==> config.mk <==
export PLATFORM = ihp-sg13g2
export DESIGN_NAME = hazard_forward_unit_flat
export DESIGN_NICKNAME = d
export VERILOG_FILES = /design/src/rtl/hazard_pkg.sv /design/src/rtl/hazard_forward_unit_if.sv /design/src/rtl/hazard_forward_unit_fwd_match.sv /design/src/rtl/hazard_forward_unit.sv /design/src/flat_wrapper.sv
export SDC_FILE = /design/constraint.sdc
export NUM_CORES = 1
export LEC_CHECK = 0
export BUFFER_PORTS_ARGS = -buffer_cell sg13g2_buf_1
export CORE_AREA = 18 18 81 84
export DETAILED_ROUTE_END_ITERATION = 10
export DIE_AREA = 0 0 99 102
export GPL_ROUTABILITY_DRIVEN = 0
export GPL_TIMING_DRIVEN = 0
export PLACE_DENSITY = 0.58
export SYNTH_ARGS = -nofsm -noshare
export SYNTH_HDL_FRONTEND = slang
export SYNTH_HIERARCHICAL = 1
export SYNTH_SLANG_ARGS = --single-unit
export TNS_END_PERCENT = 1
==> constraint.sdc <==
create_clock -name clk -period 2.4 [get_ports clk]
set_input_delay 0.24 -clock clk [delete_from_list [all_inputs] [get_ports clk]]
set_output_delay 0.24 -clock clk [all_outputs]
set_load 0.02 [all_outputs]
==> src/rtl/hazard_pkg.sv <==
// Shared definitions for the ID-stage forwarding / hazard unit: operand select
// codes, the pipeline-control state enum and the select priority helper.
package hazard_pkg;

  localparam logic [1:0] SEL_RF  = 2'b00;
  localparam logic [1:0] SEL_ALU = 2'b01;
  localparam logic [1:0] SEL_WB  = 2'b10;
  localparam logic [1:0] SEL_BYP = 2'b11;

  typedef enum logic [1:0] {
    RUN      = 2'd0,
    LU_STALL = 2'd1,
    MEM_WAIT = 2'd2
  } hazard_state_e;

  // Youngest producer wins: EX/MEM result, then MEM/WB, then the write in flight.
  function automatic logic [1:0] pick_sel(input logic ex_hit,
                                          input logic mem_hit,
                                          input logic wb_hit);
    if (ex_hit)       return SEL_ALU;
    else if (mem_hit) return SEL_WB;
    else if (wb_hit)  return SEL_BYP;
    else              return SEL_RF;
  endfunction

endpackage

==> src/rtl/hazard_forward_unit_if.sv <==
// Pipeline <-> hazard unit bundle. Counter signals exist only when
// HAZARD_PERF_CNT_EN is defined.
interface hazard_forward_unit_if #(
  parameter int REG_AW  = 3,
  parameter int NUM_SRC = 2,
  parameter int CNT_W   = 16
);

  logic                        id_valid;
  logic [NUM_SRC*REG_AW-1:0]   id_src;
  logic [NUM_SRC-1:0]          id_src_used;
  logic [REG_AW-1:0]           ex_rdst;
  logic [REG_AW-1:0]           mem_rdst;
  logic [REG_AW-1:0]           wb_rdst;
  logic                        ex_wb;
  logic                        mem_wb;
  logic                        wb_wb;
  logic                        ex_mem_read;
  logic                        mem_busy;
  logic [2*NUM_SRC-1:0]        exec_sel;
  logic                        stall_if_id;
  logic                        bubble_ex;
  logic                        freeze;
`ifdef HAZARD_PERF_CNT_EN
  logic [CNT_W-1:0]            lu_stall_cnt;
  logic [CNT_W-1:0]            mem_stall_cnt;
`endif

  if (NUM_SRC < 1 || NUM_SRC > 4 || REG_AW < 1 || CNT_W < 1) begin : g_cfg_check
    $error("hazard_forward_unit_if: unsupported parameter set");
  end

  modport master (
    output id_valid, id_src, id_src_used,
    output ex_rdst, mem_rdst, wb_rdst,
    output ex_wb, mem_wb, wb_wb, ex_mem_read, mem_busy,
    input  exec_sel, stall_if_id, bubble_ex, freeze
`ifdef HAZARD_PERF_CNT_EN
    , input lu_stall_cnt, mem_stall_cnt
`endif
  );

  modport slave (
    input  id_valid, id_src, id_src_used,
    input  ex_rdst, mem_rdst, wb_rdst,
    input  ex_wb, mem_wb, wb_wb, ex_mem_read, mem_busy,
    output exec_sel, stall_if_id, bubble_ex, freeze
`ifdef HAZARD_PERF_CNT_EN
    , output lu_stall_cnt, mem_stall_cnt
`endif
  );

endinterface

==> src/rtl/hazard_forward_unit_fwd_match.sv <==
// Per-operand priority comparator: forwarding select plus load-use hit for one
// ID source register. Purely combinational.
module fwd_match
  import hazard_pkg::*;
#(
  parameter int REG_AW = 3
) (
  input  logic [REG_AW-1:0] src,
  input  logic              used,
  input  logic [REG_AW-1:0] ex_rdst,
  input  logic              ex_wb,
  input  logic              ex_mem_read,
  input  logic [REG_AW-1:0] mem_rdst,
  input  logic              mem_wb,
  input  logic [REG_AW-1:0] wb_rdst,
  input  logic              wb_wb,
  output logic [1:0]        sel,
  output logic              lu_hit
);

  logic ex_match;

  // A load in EX has no result yet, so it can only stall, never forward.
  assign ex_match = used & ex_wb & (src == ex_rdst);
  assign lu_hit   = ex_match & ex_mem_read;
  assign sel      = pick_sel(ex_match & ~ex_mem_read,
                             mem_wb & (src == mem_rdst),
                             wb_wb & (src == wb_rdst));

endmodule

==> src/rtl/hazard_forward_unit.sv <==
// ID-stage operand forwarding with registered EX selects, load-use bubble and
// mem_busy freeze control. Define HAZARD_PERF_CNT_EN to add stall counters.
module hazard_forward_unit
  import hazard_pkg::*;
#(
  parameter int REG_AW  = 3,
  parameter int NUM_SRC = 2,
  parameter int CNT_W   = 16
) (
  input logic                  clk,
  input logic                  rst,
  hazard_forward_unit_if.slave bus
);

  logic [2*NUM_SRC-1:0] id_sel;
  logic [NUM_SRC-1:0]   src_hit;
  logic                 lu_hit;
  logic                 freeze;
  logic                 bubble_ex;
  logic                 stall_if_id;
  logic [2*NUM_SRC-1:0] exec_sel_q;
  hazard_state_e        state_q;

  if (NUM_SRC < 1 || NUM_SRC > 4 || REG_AW < 1 || CNT_W < 1) begin : g_cfg_check
    $error("hazard_forward_unit: unsupported parameter set");
  end

  for (genvar i = 0; i < NUM_SRC; i++) begin : g_match
    fwd_match #(.REG_AW(REG_AW)) u_match (
      .src         (bus.id_src[i*REG_AW +: REG_AW]),
      .used        (bus.id_src_used[i]),
      .ex_rdst     (bus.ex_rdst),
      .ex_wb       (bus.ex_wb),
      .ex_mem_read (bus.ex_mem_read),
      .mem_rdst    (bus.mem_rdst),
      .mem_wb      (bus.mem_wb),
      .wb_rdst     (bus.wb_rdst),
      .wb_wb       (bus.wb_wb),
      .sel         (id_sel[2*i +: 2]),
      .lu_hit      (src_hit[i])
    );
  end

  assign lu_hit = bus.id_valid & (|src_hit);

  // A bubble is only legal from RUN; mem_busy overrides everything but reset.
  always_comb begin
    freeze      = ~rst & bus.mem_busy;
    bubble_ex   = ~rst & ~bus.mem_busy & (state_q == RUN) & lu_hit;
    stall_if_id = ~rst & (bus.mem_busy | ((state_q == RUN) & lu_hit));
  end

  always_ff @(posedge clk) begin
    if (rst) begin
      state_q <= RUN;
    end else begin
      case (state_q)
        RUN: begin
          if (bus.mem_busy)  state_q <= MEM_WAIT;
          else if (lu_hit)   state_q <= LU_STALL;
        end
        LU_STALL: state_q <= bus.mem_busy ? MEM_WAIT : RUN;
        MEM_WAIT: begin
          if (!bus.mem_busy) state_q <= RUN;
        end
        default: state_q <= RUN;
      endcase
    end
  end

  always_ff @(posedge clk) begin
    if (rst)            exec_sel_q <= '0;
    else if (freeze)    exec_sel_q <= exec_sel_q;
    else if (bubble_ex) exec_sel_q <= '0;
    else                exec_sel_q <= id_sel;
  end

  assign bus.exec_sel    = exec_sel_q;
  assign bus.stall_if_id = stall_if_id;
  assign bus.bubble_ex   = bubble_ex;
  assign bus.freeze      = freeze;

`ifdef HAZARD_PERF_CNT_EN
  logic [CNT_W-1:0] lu_cnt_q;
  logic [CNT_W-1:0] mem_cnt_q;

  // Saturating event counters; they stick at all-ones rather than wrap.
  always_ff @(posedge clk) begin
    if (rst) begin
      lu_cnt_q  <= '0;
      mem_cnt_q <= '0;
    end else begin
      if (bubble_ex && (lu_cnt_q != '1)) lu_cnt_q  <= lu_cnt_q + CNT_W'(1);
      if (freeze && (mem_cnt_q != '1))   mem_cnt_q <= mem_cnt_q + CNT_W'(1);
    end
  end

  assign bus.lu_stall_cnt  = lu_cnt_q;
  assign bus.mem_stall_cnt = mem_cnt_q;
`endif

endmodule

==> src/flat_wrapper.sv <==
// flat-port wrapper written by rule: the top's interface ports become plain ports
module hazard_forward_unit_flat import hazard_pkg::*;
#(
  parameter int REG_AW  = 3,
  parameter int NUM_SRC = 2,
  parameter int CNT_W   = 16
)
  (clk, rst, bus_id_valid, bus_id_src, bus_id_src_used, bus_ex_rdst, bus_mem_rdst, bus_wb_rdst, bus_ex_wb, bus_mem_wb, bus_wb_wb, bus_ex_mem_read, bus_mem_busy, bus_exec_sel, bus_stall_if_id, bus_bubble_ex, bus_freeze);
  hazard_forward_unit_if #(.REG_AW(REG_AW), .NUM_SRC(NUM_SRC), .CNT_W(CNT_W)) bus_i ();
  input logic clk;
  input logic rst;
  input wire logic [$bits(bus_i.id_valid)-1:0] bus_id_valid;
  input wire logic [$bits(bus_i.id_src)-1:0] bus_id_src;
  input wire logic [$bits(bus_i.id_src_used)-1:0] bus_id_src_used;
  input wire logic [$bits(bus_i.ex_rdst)-1:0] bus_ex_rdst;
  input wire logic [$bits(bus_i.mem_rdst)-1:0] bus_mem_rdst;
  input wire logic [$bits(bus_i.wb_rdst)-1:0] bus_wb_rdst;
  input wire logic [$bits(bus_i.ex_wb)-1:0] bus_ex_wb;
  input wire logic [$bits(bus_i.mem_wb)-1:0] bus_mem_wb;
  input wire logic [$bits(bus_i.wb_wb)-1:0] bus_wb_wb;
  input wire logic [$bits(bus_i.ex_mem_read)-1:0] bus_ex_mem_read;
  input wire logic [$bits(bus_i.mem_busy)-1:0] bus_mem_busy;
  output wire logic [$bits(bus_i.exec_sel)-1:0] bus_exec_sel;
  output wire logic [$bits(bus_i.stall_if_id)-1:0] bus_stall_if_id;
  output wire logic [$bits(bus_i.bubble_ex)-1:0] bus_bubble_ex;
  output wire logic [$bits(bus_i.freeze)-1:0] bus_freeze;
  assign bus_i.id_valid = bus_id_valid;
  assign bus_i.id_src = bus_id_src;
  assign bus_i.id_src_used = bus_id_src_used;
  assign bus_i.ex_rdst = bus_ex_rdst;
  assign bus_i.mem_rdst = bus_mem_rdst;
  assign bus_i.wb_rdst = bus_wb_rdst;
  assign bus_i.ex_wb = bus_ex_wb;
  assign bus_i.mem_wb = bus_mem_wb;
  assign bus_i.wb_wb = bus_wb_wb;
  assign bus_i.ex_mem_read = bus_ex_mem_read;
  assign bus_i.mem_busy = bus_mem_busy;
  assign bus_exec_sel = bus_i.exec_sel;
  assign bus_stall_if_id = bus_i.stall_if_id;
  assign bus_bubble_ex = bus_i.bubble_ex;
  assign bus_freeze = bus_i.freeze;
  hazard_forward_unit #(.REG_AW(REG_AW), .NUM_SRC(NUM_SRC), .CNT_W(CNT_W)) u_core (.clk(clk), .rst(rst), .bus(bus_i));
endmodule
== Word-level counts from Yosys, hierarchy flattened ==
Index checks and enable logic that the tools add are counted.
Word-level totals
  flip-flop bits (word level): 6
  logic and storage cells: 50
  output and inout port bits: 7
Operators by class
  muxes and demuxes: 12
  eq/ne operators: 10
  bitwise logic cells: 23
  reduce and logical (&&, ||, !) cells: 3
Operator list (number)
  2-bit two-way mux: 10
  1-bit AND: 19
  3-bit == test: 6
  2-bit one-hot mux with 3 select lines: 1
  4-bit two-way mux: 1
  3-bit by 2-bit != test with 1-bit output, second input constant: 1
  1-bit NOT: 3
  2-bit by 1-bit == test with 1-bit output, second input constant: 1
  2-bit == test, second input constant: 1
  2-bit logical NOT: 1
  2-bit != test, second input constant: 1
  2-bit AND reduction: 1
  2-bit OR reduction: 1
  1-bit bitwise OR: 1

== Logic depth before layout (Yosys ltp) ==
Gate-level depths: netlist of the first run.
  depth after elaboration: 8
  depth in mapped cells: 8

== Hierarchy ==
The synthesis of the first run kept the hierarchy.
By module, submodules not included
  hazard_forward_unit: area each 537.1 sq um, instances 1, sequential area each 293.9 sq um, cells each 32
  fwd_match: area each 224.9 sq um, instances 2, sequential area each 0.0 sq um, cells each 18

== Worst setup path before layout of the first run ==
OpenSTA, ideal clock, no wires.
  kind: input port to output port
  from: input port bus_id_src[2]
  to: output port bus_bubble_ex
  data arrival time: 1.027 ns
  buffers on the path: 1
  path slack: 1.133 ns
  stages: 8
  cells stage by stage: xnor2_1 -> nand3_1 -> nor3_2 -> and2_1 -> or2_1 -> and3_1 -> buf_4 -> and2_1
On the way
  cells in the longest elaborated chain, start to end: 6
RTL lines
  from (decl): line flat_wrapper.sv:13  | input wire logic [$bits(bus_i.id_src)-1:0] bus_id_src;
  3-bit == test: line hazard_forward_unit_fwd_match.sv:24  | assign ex_match = used & ex_wb & (src == ex_rdst);
  1-bit AND: line hazard_forward_unit_fwd_match.sv:24
  1-bit AND: line hazard_forward_unit_fwd_match.sv:25  | assign lu_hit = ex_match & ex_mem_read;
  via u_core.src_hit[0]: line hazard_forward_unit.sv:16  | logic [NUM_SRC-1:0] src_hit;
  2-bit OR reduction: line hazard_forward_unit.sv:44  | assign lu_hit = bus.id_valid & (|src_hit);
  1-bit AND: line hazard_forward_unit.sv:44
  1-bit AND: line hazard_forward_unit.sv:49  | bubble_ex = ~rst & ~bus.mem_busy & (state_q == RUN) & lu_hit;
  to (decl): line flat_wrapper.sv:25  | output wire logic [$bits(bus_i.bubble_ex)-1:0] bus_bubble_ex;
The timed path passes the listed nets, and every way through them passes these cells.

== Final worst setup path of the first run ==
Same ends and word-level chain as after synthesis.

==> results of run 1 <==
[layout make-up]
type,count,area share [%]
Buffer,1,1.14
Clock buffer,3,2.13
Inverter,3,1.28
Multi-Input combinational cell,57,51.4
Sequential cell,6,23.0
Tie cell,6,3.41
Timing Repair Buffer,31,17.6
[power groups by stage]
stage / registers, W / clock network [W] / logic, W
3_5_place_dp: 0.000141 / 0 / 0.0000495
2_1_floorplan: 0.000142 / 0 / 0.0000265
5_1_grt: 0.000140 / 0.0000509 / 0.0000556
6_report: 0.000140 / 0.0000452 / 0.0000495
4_1_cts: 0.000140 / 0.0000466 / 0.0000496
3_3_place_gp: 0.000141 / 0 / 0.0000479
[final timing paths]
check,from,endpoint,slack (ps),depth (start not counted)
setup / recovery,bus_id_src[2],bus_bubble_ex,850,10
hold / removal,u_core/bus.exec_sel[1],u_core/bus.exec_sel[1],300,2
setup reg to reg,u_core/state_q[1],u_core/state_q[0],1730,4
hold reg to reg,u_core/bus.exec_sel[1],u_core/bus.exec_sel[1],300,2
[routing by layer]
| metal | share of wire, % | up-vias | track usage [%] |
|---|---|---|---|
| Metal1 | - | 308 | - |
| Metal2 | 40 | 250 | 7.05 |
| Metal3 | 59 | 8 | 6.39 |
| Metal4 | 0.87 | 0 | 0.0470 |
| Metal5 | 0 | - | 0 |
[through the flow]
stage	total power [W]	worst slack [ps]
floorplan	0.000169	1130
global placement	0.000189	845
detailed placement	0.000191	834
CTS	0.000236	836
global route	0.000246	739
finish	0.000234	854
[Yosys cell counts]
master and count:
xnor2_1 14, dfrbpq_1 6, and2_1 5, nand2_1 5, nand3b_1 4, nand4_1 4, o21ai_1 4, xor2_1 4
inv_1 3, nand3_1 3, a21o_1 2, a22oi_1 2, nor2_1 2, nor2b_1 2, nor3_2 2, a21oi_1 1
and3_1 1, buf_4 1, nor2_2 1, or2_1 1, tiehi 1
[cell families (layout without fill, tap and decap cells)]
family	Yosys count	count (layout)	synth area share, %
compound gates	9	9	9.37
xor+xnor	18	18	26.5
buf+inv	4	38	3.13
flops	6	6	29.8
other cells	1	6	0.735
simple gates	30	30	30.5
[critical path: cells and delay by family]
family	cells	cell delay, ps
AND/OR/NAND/NOR	6	630
buffers and inverters	3	320
XOR/XNOR	1	110
[registers in the layout (all words and copies together) (netlist names)]
register             flops
u_core/bus.exec_sel      4
u_core/state_q           2
==> metrics.md, run 1 <==
| Metric | Value |
|---|---|
| Status | `completed` |
| Die Wd | `99 um` |
| Vias in the first global route | `approximately 630` |
| Root buffer cell | `buf_2` |
| IO Pins | `32` |
| Clk slew on worst S/H paths | `about 30 ps` |
| RSZ-0062 raised after global routing | `no` |
| Clk buf depth | `2` |
| # placed instances | `between 100 and 150` |
| Period utilisation layout | `64.4%` |
| Clk sinks | `6` |
| Setup violators final | `0` |
| Worst VDD drop | `slightly above 0.0008 V` |
| Final Max Slew Viols | `0` |
| Placeable Area | `roughly 4000 um2` |
| Synthesized cell area | `roughly 1000 um2` |
| Fin Hold WS | `~300 ps` |
| Tmin final | `between 1500 and 2000 ps` |
| Initial DRT Pass Iterations | `4` |
| WL/cell | `21.4 um` |
| Synthesized area per cell | `14.5 um2` |
| Total net switching power | `0.0000479 W` |
| Worst skew pair latency | `140 ps` |
| HP Class | `flop to flop` |
| Tap cell count | `0` |
| Lkg Pwr | `around 170 nW` |
| Initial DRC count | `32` |
| HPWL after DPL | `2.07 mm` |
| Area leader, netlist | `dfrbpq_1` |
| I/O Buffers | `31` |
| DIE AREA | `10,100 um2` |
| Ranking of synthesized cells by area | `dfrbpq_1, xnor2_1, xor2_1` |
| Power per cell area | `between 150 and 200 nW/um2` |
| Overflow after GRT | `0` |
| Yosys warnings | `6` |
| Final core occ | `a little under a third` |
| Ant. Diodes | `0` |
| Slowest CP cell | `nand3_1` |
| DR WL Metal3 | `roughly 1.4 mm` |
| Setup TNS | `0 ps` |
| Commonest cells after routing, fill and taps aside | `buf_1, xnor2_1, dfrbpq_1, tiehi` |
| Fill cells | `approximately 290` |
| Worst-path cell chain | `buf_1 -> xnor2_1 -> nand3_1 -> nor3_2 -> and2_1 -> or2_1 -> and3_1 -> buf_4 -> and2_1 -> buf_1` |
| First-pass GRT wire length | `approximately 3.6 mm` |
| CTS HTree Levels | `1` |
| Final WL | `between 2 and 2.5 mm` |
| Max-Cap Viols | `0` |
| CP Max Fanout | `6` |
| Gr usage total | `between 3 and 4%` |
| Design area | `about 1300 um2` |
| Worst slew pin tran | `204 ps` |
| CTS buffer count | `3` |
| Yosys cell types | `21` |
| Nets | `around 130` |
| Final hold violation count | `0` |
| FF+latch area | `294 um2` |
| Crit path kind | `input port to output port` |
| Vias per cell | `between 5 and 6` |
| Initial antenna violation count | `0` |
| Flop pwr share | `between 50% and 60%` |
| Worst slew margin | `91.9%` |
| Ratio of cells with drive above 1 in the final layout | `~6.5%` |
| Synthesized flop and latch total | `6` |
| Slowest Stage Delay on Critical Path | `between 100 and 150 ps` |
| Yosys top cell area share | `about 30%` |
| Post-CTS sizing | `0` |
| Largest net degree at the start of global routing | `8` |
| Synth-to-Final Area Change | `29.2%` |
| Multi-input gate area | `~650 um2` |
| CTS tree | `done` |
| Metal2 Routed Length | `roughly 910 um` |
| Comb power frac | `between 20% and 30%` |
| Synth Instances | `68` |
| Critical Path End Type | `output port` |
| Sequential area share after synthesis | `slightly below 30%` |
| Number of remaining DRC errors | `0` |
| Post-CTS Setup Bufs | `0` |
| Layout Cells excl Fill | `107` |
| Commonest non-fill, non-tap cell in the layout | `buf_1` |
| Pins over their fanout limit | `0` |
| Critical path startpoint category | `input port` |
| Clk pwr share | `19.3%` |
| P_int | `~0.00019 W` |
| DRT antenna net count | `0` |
| Worst Path Arrival | `between 1000 and 1500 ps` |
| Vias | `~570` |
| Initial core utilization | `between 20% and 30%` |
| Metal4 wire length | `around 20 um` |
| WP data required | `~2200 ps` |
| Max Clk Rate | `around 650 MHz` |
| Switching Share | `20.4%` |
| Row cnt | `17` |
| Placed Area | `around 1200 um2` |
| # hold bufs at CTS | `0` |
| Die H | `102 um` |
| Layout Skew | `between 0.2 and 0.3 ps` |
Note: power is estimated with default switching activity, not from simulation.
==> inputs of run 2 (changes only) <==
PLACE_DENSITY = 0.6   (was 0.58)
clock period = 1.4 ns   (was 2.4 ns; I/O delays follow)
==> run 2 against run 1 <==
- routed wire length decreased by 1.4%
- die area did not move
- clock-buffer cell count unchanged
- clock power grew 75%
==> metrics.md, run 2 (synthesis gave the netlist of run 1 again) <==
| Metric | Value |
|---|---|
| Nets | `137 (+2.2%)` |
| P_int | `0.000321 W (+72%)` |
| Global Route Metal4 Usage | `0% (-0.047 points)` |
| DRT antenna net count | `0 (unchanged)` |
| Initial core utilization | `24.6% (unchanged)` |
| Clk buf depth | `2 (unchanged)` |
| Tmin final | `1290 ps` |
| Root buffer cell | `buf_2` |
| Clk pwr share | `19.6% (+0.3 points)` |
| Synth-to-Final Area Change | `33.5%` |
| CP Max Fanout | `6 (unchanged)` |
| WP data required | `1260 ps (-900 ps)` |
| Metal3 usage | `6.50% (+0.11 points)` |
| Number of remaining DRC errors | `0 (unchanged)` |
| Fin Hold WS | `227 ps (-75.7 ps)` |
| Worst skew pair latency | `140 ps (about the same)` |
| Largest net degree at the start of global routing | `8 (unchanged)` |
| Layout Skew | `2.08 ps (+1.79 ps)` |
| Pwr Total | `0.000405 W (+73%)` |
| Initial DRC count | `31 (-3.1%)` |
| Switching Share | `20.7% (+0.29 points)` |
| Overflow after GRT | `0 (unchanged)` |
| Critical Path End Type | `output port` |
| CTS buffer count | `3 (unchanged)` |
| WL/cell | `20.5 um (-4.1%)` |
| Pins over their fanout limit | `0 (unchanged)` |
| Commonest cells after routing, fill and taps aside | `buf_1, xnor2_1, dfrbpq_1, tiehi` |
| Final Max Slew Viols | `0 (unchanged)` |
| Setup TNS | `0 ps (unchanged)` |
| Worst slew margin | `91.1% (-0.80 points)` |
| Critical path startpoint category | `input port` |
| Final hold violation count | `0 (unchanged)` |
| CTS tree | `done` |
| Ratio of cells with drive above 1 in the final layout | `9.09% (+2.5 points)` |
| Flop pwr share | `59.2% (-0.4 points)` |
| Ant. Diodes | `0 (unchanged)` |
| Worst Path Arrival | `1150 ps (-160 ps)` |
| Total net switching power | `0.0000839 W (+75%)` |
| Clk slew on worst S/H paths | `40 ps (about the same)` |
| Gr usage total | `3.42% (+0.052 points)` |
| Grt peak-use layer | `Metal2` |
| Lkg Pwr | `172 nW (-0.49%)` |
| HP Class | `input port to flop` |
| CTS HTree Levels | `1 (unchanged)` |
| Max Clk Rate | `roughly 770 MHz` |
| Global-route Metal2 utilization | `7.19% (+0.14 points)` |
| Comb power frac | `21.3% (+0.2 points)` |
| Die H | `102 um (unchanged)` |
| Vias per cell | `5.13 (-3.1%)` |
| Fill cells | `279 (-2.8%)` |
| Placeable Area | `4010 um2 (unchanged)` |
| Worst VDD drop | `0.00252 V (+210%)` |
| IO Pins | `32 (unchanged)` |
| I/O Buffers | `31 (unchanged)` |
| HPWL after DPL | `2.02 mm (-2.6%)` |
| Vias in the first global route | `658 (+3.9%)` |
| Initial DRT Pass Iterations | `3 (-1)` |
| Period utilisation layout | `92.4%` |
| Crit path kind | `input port to output port` |
| Clk sinks | `6 (unchanged)` |
| Largest register FFs | `4 (unchanged)` |
| Commonest non-fill, non-tap cell in the layout | `buf_1` |
| Tap cell count | `0 (unchanged)` |
| First-pass GRT wire length | `3.82 mm (+5.2%)` |
| Setup violators final | `0 (unchanged)` |
| Die Wd | `99 um (unchanged)` |
| Final WL | `2.26 mm (-1.4%)` |
| Initial antenna violation count | `0 (unchanged)` |
| Max-Cap Viols | `0 (unchanged)` |
| Status | `completed` |
| Worst slew pin tran | `224 ps (+20.0 ps)` |
| Power per cell area | `307 nW/um2 (+67%)` |
| DIE AREA | `10,100 um2 (unchanged)` |
| Row cnt | `17 (unchanged)` |
| # hold bufs at CTS | `0 (unchanged)` |
| Vias | `564 (-0.35%)` |
==> run 2: layout make-up <==
cell class,count,area [um2],area share (%)
inverter,3,16.3,1.24
clock buffer,3,27.2,2.07
timing repair buffer,34,267,20.2
multi-input combinational,57,655,49.7
sequential,6,294,22.3
tie,6,43.5,3.31
buffer,1,14.5,1.10
==> run 2: critical path, cell delays in order <==
cell	delay, ps
buf_2	80
xnor2_1	90
nand3_1	110
nor3_2	140
and2_1	110
or2_1	90
and3_1	120
buf_4	100
and2_1	100
buf_8	80
==> run 2: worst paths after layout <==
path / startpoint / end / slack, ps / cells after the start
max: bus_id_src[2] / bus_bubble_ex / 110 / 10
min: bus_mem_busy / u_core/bus.exec_sel[0] / 230 / 3
max reg2reg: u_core/state_q[1] / u_core/state_q[0] / 720 / 4
min reg2reg: u_core/bus.exec_sel[0] / u_core/bus.exec_sel[0] / 300 / 2
==> run 2: repair_timing <==
item / CTS / global route
hold endpoints to repair: 0 / 0
setup buffers: 0 / 3
setup endpoints to repair: 0 / 1
gates resized for setup: 0 / 4
==> run 2: power by group through the flow <==
stage,Combinational (W),Sequential [W],Clock [W]
6_report,0.0000861,0.000240,0.0000792
5_1_grt,0.0000978,0.000239,0.0000932
4_1_cts,0.0000850,0.000239,0.0000827
3_5_place_dp,0.0000847,0.000242,0
3_3_place_gp,0.0000821,0.000242,0
2_1_floorplan,0.0000454,0.000244,0
==> run 2: stage by stage <==
step / setup slack (ps) / utilization, % / std cells / instance area, um2
floorplan: 333 / - / 73 / 1020
global placement: 47.1 / 31.1 / 104 / 1250
detailed placement: 27.2 / 31.1 / 104 / 1250
CTS: 18.9 / 31.8 / 107 / 1280
global route: -5.80 / 32.9 / 110 / 1320
finish: 107 / 32.9 / 110 / 1320
==> run 2: routing by layer <==
metal   part of all wire [%]  up-vias  wire, um
Metal5                     0        -         0
Metal4                  0.53        0        12
Metal3                    58        4      1310
Metal2                    42      246       939
Metal1                     -      314         -
==> inputs of run 3 (changes only) <==
CAP_MARGIN = 20   (was unset)
PLACE_DENSITY = 0.59   (was 0.6)
SYNTH_HIERARCHICAL = unset   (was 1)
==> run 3 against run 2 <==
- combinational power barely moved
- via count fell by 2.8%
- hold slack got worse by 50 ps
- critical endpoint unchanged
- fmax rose by 14%
==> metrics.md, run 3 <==
| Metric | Value |
|---|---|
| Status | `completed` |
| IO Pins | `32 (unchanged)` |
| Post-CTS sizing | `0 (unchanged)` |
| Ant. Diodes | `0 (unchanged)` |
| Max Clk Rate | `885 MHz (+14%)` |
| Initial antenna violation count | `0 (unchanged)` |
| Initial DRC count | `31 (unchanged)` |
| Yosys top cell area share | `30.8% (+1.0 points)` |
| Post-CTS Setup Bufs | `0 (unchanged)` |
| HP Class | `input port to flop` |
| Yosys warnings | `1 (-5)` |
| Ratio of cells with drive above 1 in the final layout | `4.76% (-4.3 points)` |
| Synth Instances | `65 (-4.4%)` |
| Die H | `102 um (unchanged)` |
| Vias per cell | `5.22 (+1.8%)` |
| Final setup margin | `270 ps (+164 ps)` |
| CP Max Fanout | `6 (unchanged)` |
| CTS HTree Levels | `1 (unchanged)` |
| Count leader, synth | `xnor2_1` |
| Crit path kind | `input port to output port` |
| Clk sinks | `6 (unchanged)` |
| Worst setup path end | `bus_bubble_ex` |
| Worst slew pin tran | `266 ps (+42.4 ps)` |
| Commonest cells after routing, fill and taps aside | `buf_1, xnor2_1` |
| Row cnt | `17 (unchanged)` |
| Vias in the first global route | `598 (-9.1%)` |
| Initial DRT Pass Iterations | `4 (+1)` |
| Worst VDD drop | `0.00254 V (+0.97%)` |
| I/O Buffers | `31 (unchanged)` |
| CTS buffer count | `3 (unchanged)` |
| WP data required | `1260 ps (about the same)` |
| Final WL | `2.28 mm (+0.93%)` |
| DRT antenna net count | `0 (unchanged)` |
| Setup TNS | `0 ps (unchanged)` |
| Yosys cell types | `18 (-14%)` |
| Power per cell area | `326 nW/um2 (+6.1%)` |
| Synthesized cell area | `954 um2 (-3.3%)` |
| Die Wd | `99 um (unchanged)` |
| Root buffer cell | `buf_2` |
| Worst flop-to-flop path startpoint | `u_core.state_q[1]` |
| Overflow after GRT | `0 (unchanged)` |
| WL/cell | `21.7 um (+5.7%)` |
| Gr usage total | `3.35% (-0.073 points)` |
| Number of remaining DRC errors | `0 (unchanged)` |
| Synthesized area per cell | `14.7 um2 (+1.2%)` |
| Layout Skew | `0.982 ps (-1.10 ps)` |
| # hold bufs at CTS | `0 (unchanged)` |
| Lkg Pwr | `172 nW (+0.15%)` |
| Period utilisation layout | `80.7% (-12 points)` |
| First-pass GRT wire length | `3.59 mm (-5.9%)` |
| Pins over their fanout limit | `0 (unchanged)` |
| Vias | `548 (-2.8%)` |
| Largest net degree at the start of global routing | `9 (+1)` |
| Tmin final | `1130 ps (-164 ps)` |
| Largest register FFs | `4 (unchanged)` |
| Setup violators final | `0 (unchanged)` |
| Initial core utilization | `23.8% (-0.81 points)` |
| Worst reg2reg setup slack | `540 ps (-180 ps)` |
| Worst r2r path cells | `5 (+1)` |
| CP startpoint | `bus_id_src[5]` |
| Design area | `1250 um2 (-5.1%)` |
| Area leader, netlist | `dfrbpq_1` |
| Final core occ | `31.2% (-1.7 points)` |
| Final Max Slew Viols | `0 (unchanged)` |
| Ys flop type | `dfrbpq_1` |
| Clk buf depth | `2 (unchanged)` |
| CTS tree | `done` |
| Critical path startpoint category | `input port` |
| Commonest non-fill, non-tap cell in the layout | `buf_1` |
| Fill cells | `293 (+5.0%)` |
| Sequential area share after synthesis | `30.8% (+1.0 points)` |
| Pre-CTS WS | `241 ps (+214 ps)` |
| Nets | `132 (-3.6%)` |
| Max-Cap Viols | `0 (unchanged)` |
| Worst Path Arrival | `990 ps (-160 ps)` |
| Clk slew on worst S/H paths | `40 ps (about the same)` |
| FF-to-FF End | `u_core.bus.exec_sel[2]` |
| Worst slew margin | `89.4% (-1.7 points)` |
| Worst skew pair latency | `150 ps (about the same)` |
| Most frequent cells after synthesis | `xnor2_1, dfrbpq_1, o21ai_1, xor2_1, nand2_1` |
| HPWL after DPL | `2.10 mm (+4.0%)` |
| Tap cell count | `0 (unchanged)` |
| Synthesized flop and latch total | `6 (unchanged)` |
| RSZ-0062 raised after global routing | `no` |
| Placed Area | `1220 um2 (-2.0%)` |
| Ranking of synthesized cells by area | `dfrbpq_1, xnor2_1, xor2_1` |
| Synth-to-Final Area Change | `31.0%` |
| Placeable Area | `4010 um2 (unchanged)` |
| DIE AREA | `10,100 um2 (unchanged)` |
| Critical Path End Type | `output port` |
| Final hold violation count | `0 (unchanged)` |
[run 3: cell count changes in the layout (fill, tap and decap cells not counted), moves of 2 or more]
cell      delta
a21o_1       -2
a21oi_1      +2
and2_1       -3
buf_2        -2
nand2b_1     +3
nand3_1      -3
nor2_1       -2
nor3_2       -2
nor4_2       +2
o21ai_1      +2
xnor2_1      -2
xor2_1       +2
[run 3: layout make-up]
cell class,count,area (um2),area share [%]
Timing Repair Buffer,32,232,18.6
Multi-Input combinational cell,54,631,50.5
Tie cell,6,43.5,3.48
Inverter,4,21.8,1.74
Clock buffer,3,27.2,2.18
Sequential cell,6,294,23.5
[run 3: kinds of logic after synthesis]
| group | share of synthesized area [%] |
|---|---|
| and+or+nand+nor | 27.9 |
| xor gates and xnor gates | 27.4 |
| AOI/OAI and AO/OA | 10.8 |
| DFF | 30.8 |
| buffers and inverters | 2.28 |
| other | 0.761 |
[run 3: routing by layer]
layer	vias to the layer above	global-route usage (%)	routed length (um)
Metal3	5	5.31	1060
Metal4	0	0	22
Metal2	237	8.37	1200
Metal5	-	0	0
Metal1	306	-	-
[run 3: how the worst min path moves through the flow]
stage / start / end / slack [ps] / cells after the start
2_1_floorplan: rst / u_core.bus.exec_sel[1] / 190 / 1
3_3_place_gp: u_core.state_q[1] / u_core.state_q[1] / 260 / 1
3_5_place_dp: u_core.state_q[1] / u_core.state_q[1] / 260 / 1
4_1_cts: bus_mem_busy / u_core.bus.exec_sel[0] / 170 / 3
5_1_grt: bus_mem_busy / u_core.bus.exec_sel[0] / 200 / 3
6_report: bus_mem_busy / u_core.bus.exec_sel[0] / 180 / 3
[run 3: power by group]
group | total, W | internal (W) | switching, W
Clock | 0.0000828 | 0.0000421 | 0.0000405
Combinational | 0.0000859 | 0.0000403 | 0.0000456
Sequential | 0.000239 | 0.000238 | 0.00000136
Total | 0.000408 | 0.000320 | 0.0000876
[run 3: worst max-delay path, stage by stage]
cell and delay, ps:
buf_1 90, xor2_1 120, nor4_2 240, o21ai_1 210
inv_1 60, buf_1 120
[run 3: metrics by stage]
stage | cells | power, W | hold WS, ps
3_3_place_gp | 101 | 0.000325 | 260
4_1_cts | 105 | 0.000413 | 174
6_report | 105 | 0.000408 | 177
2_1_floorplan | 70 | 0.000290 | 193
5_1_grt | 105 | 0.000430 | 200
3_5_place_dp | 102 | 0.000328 | 265
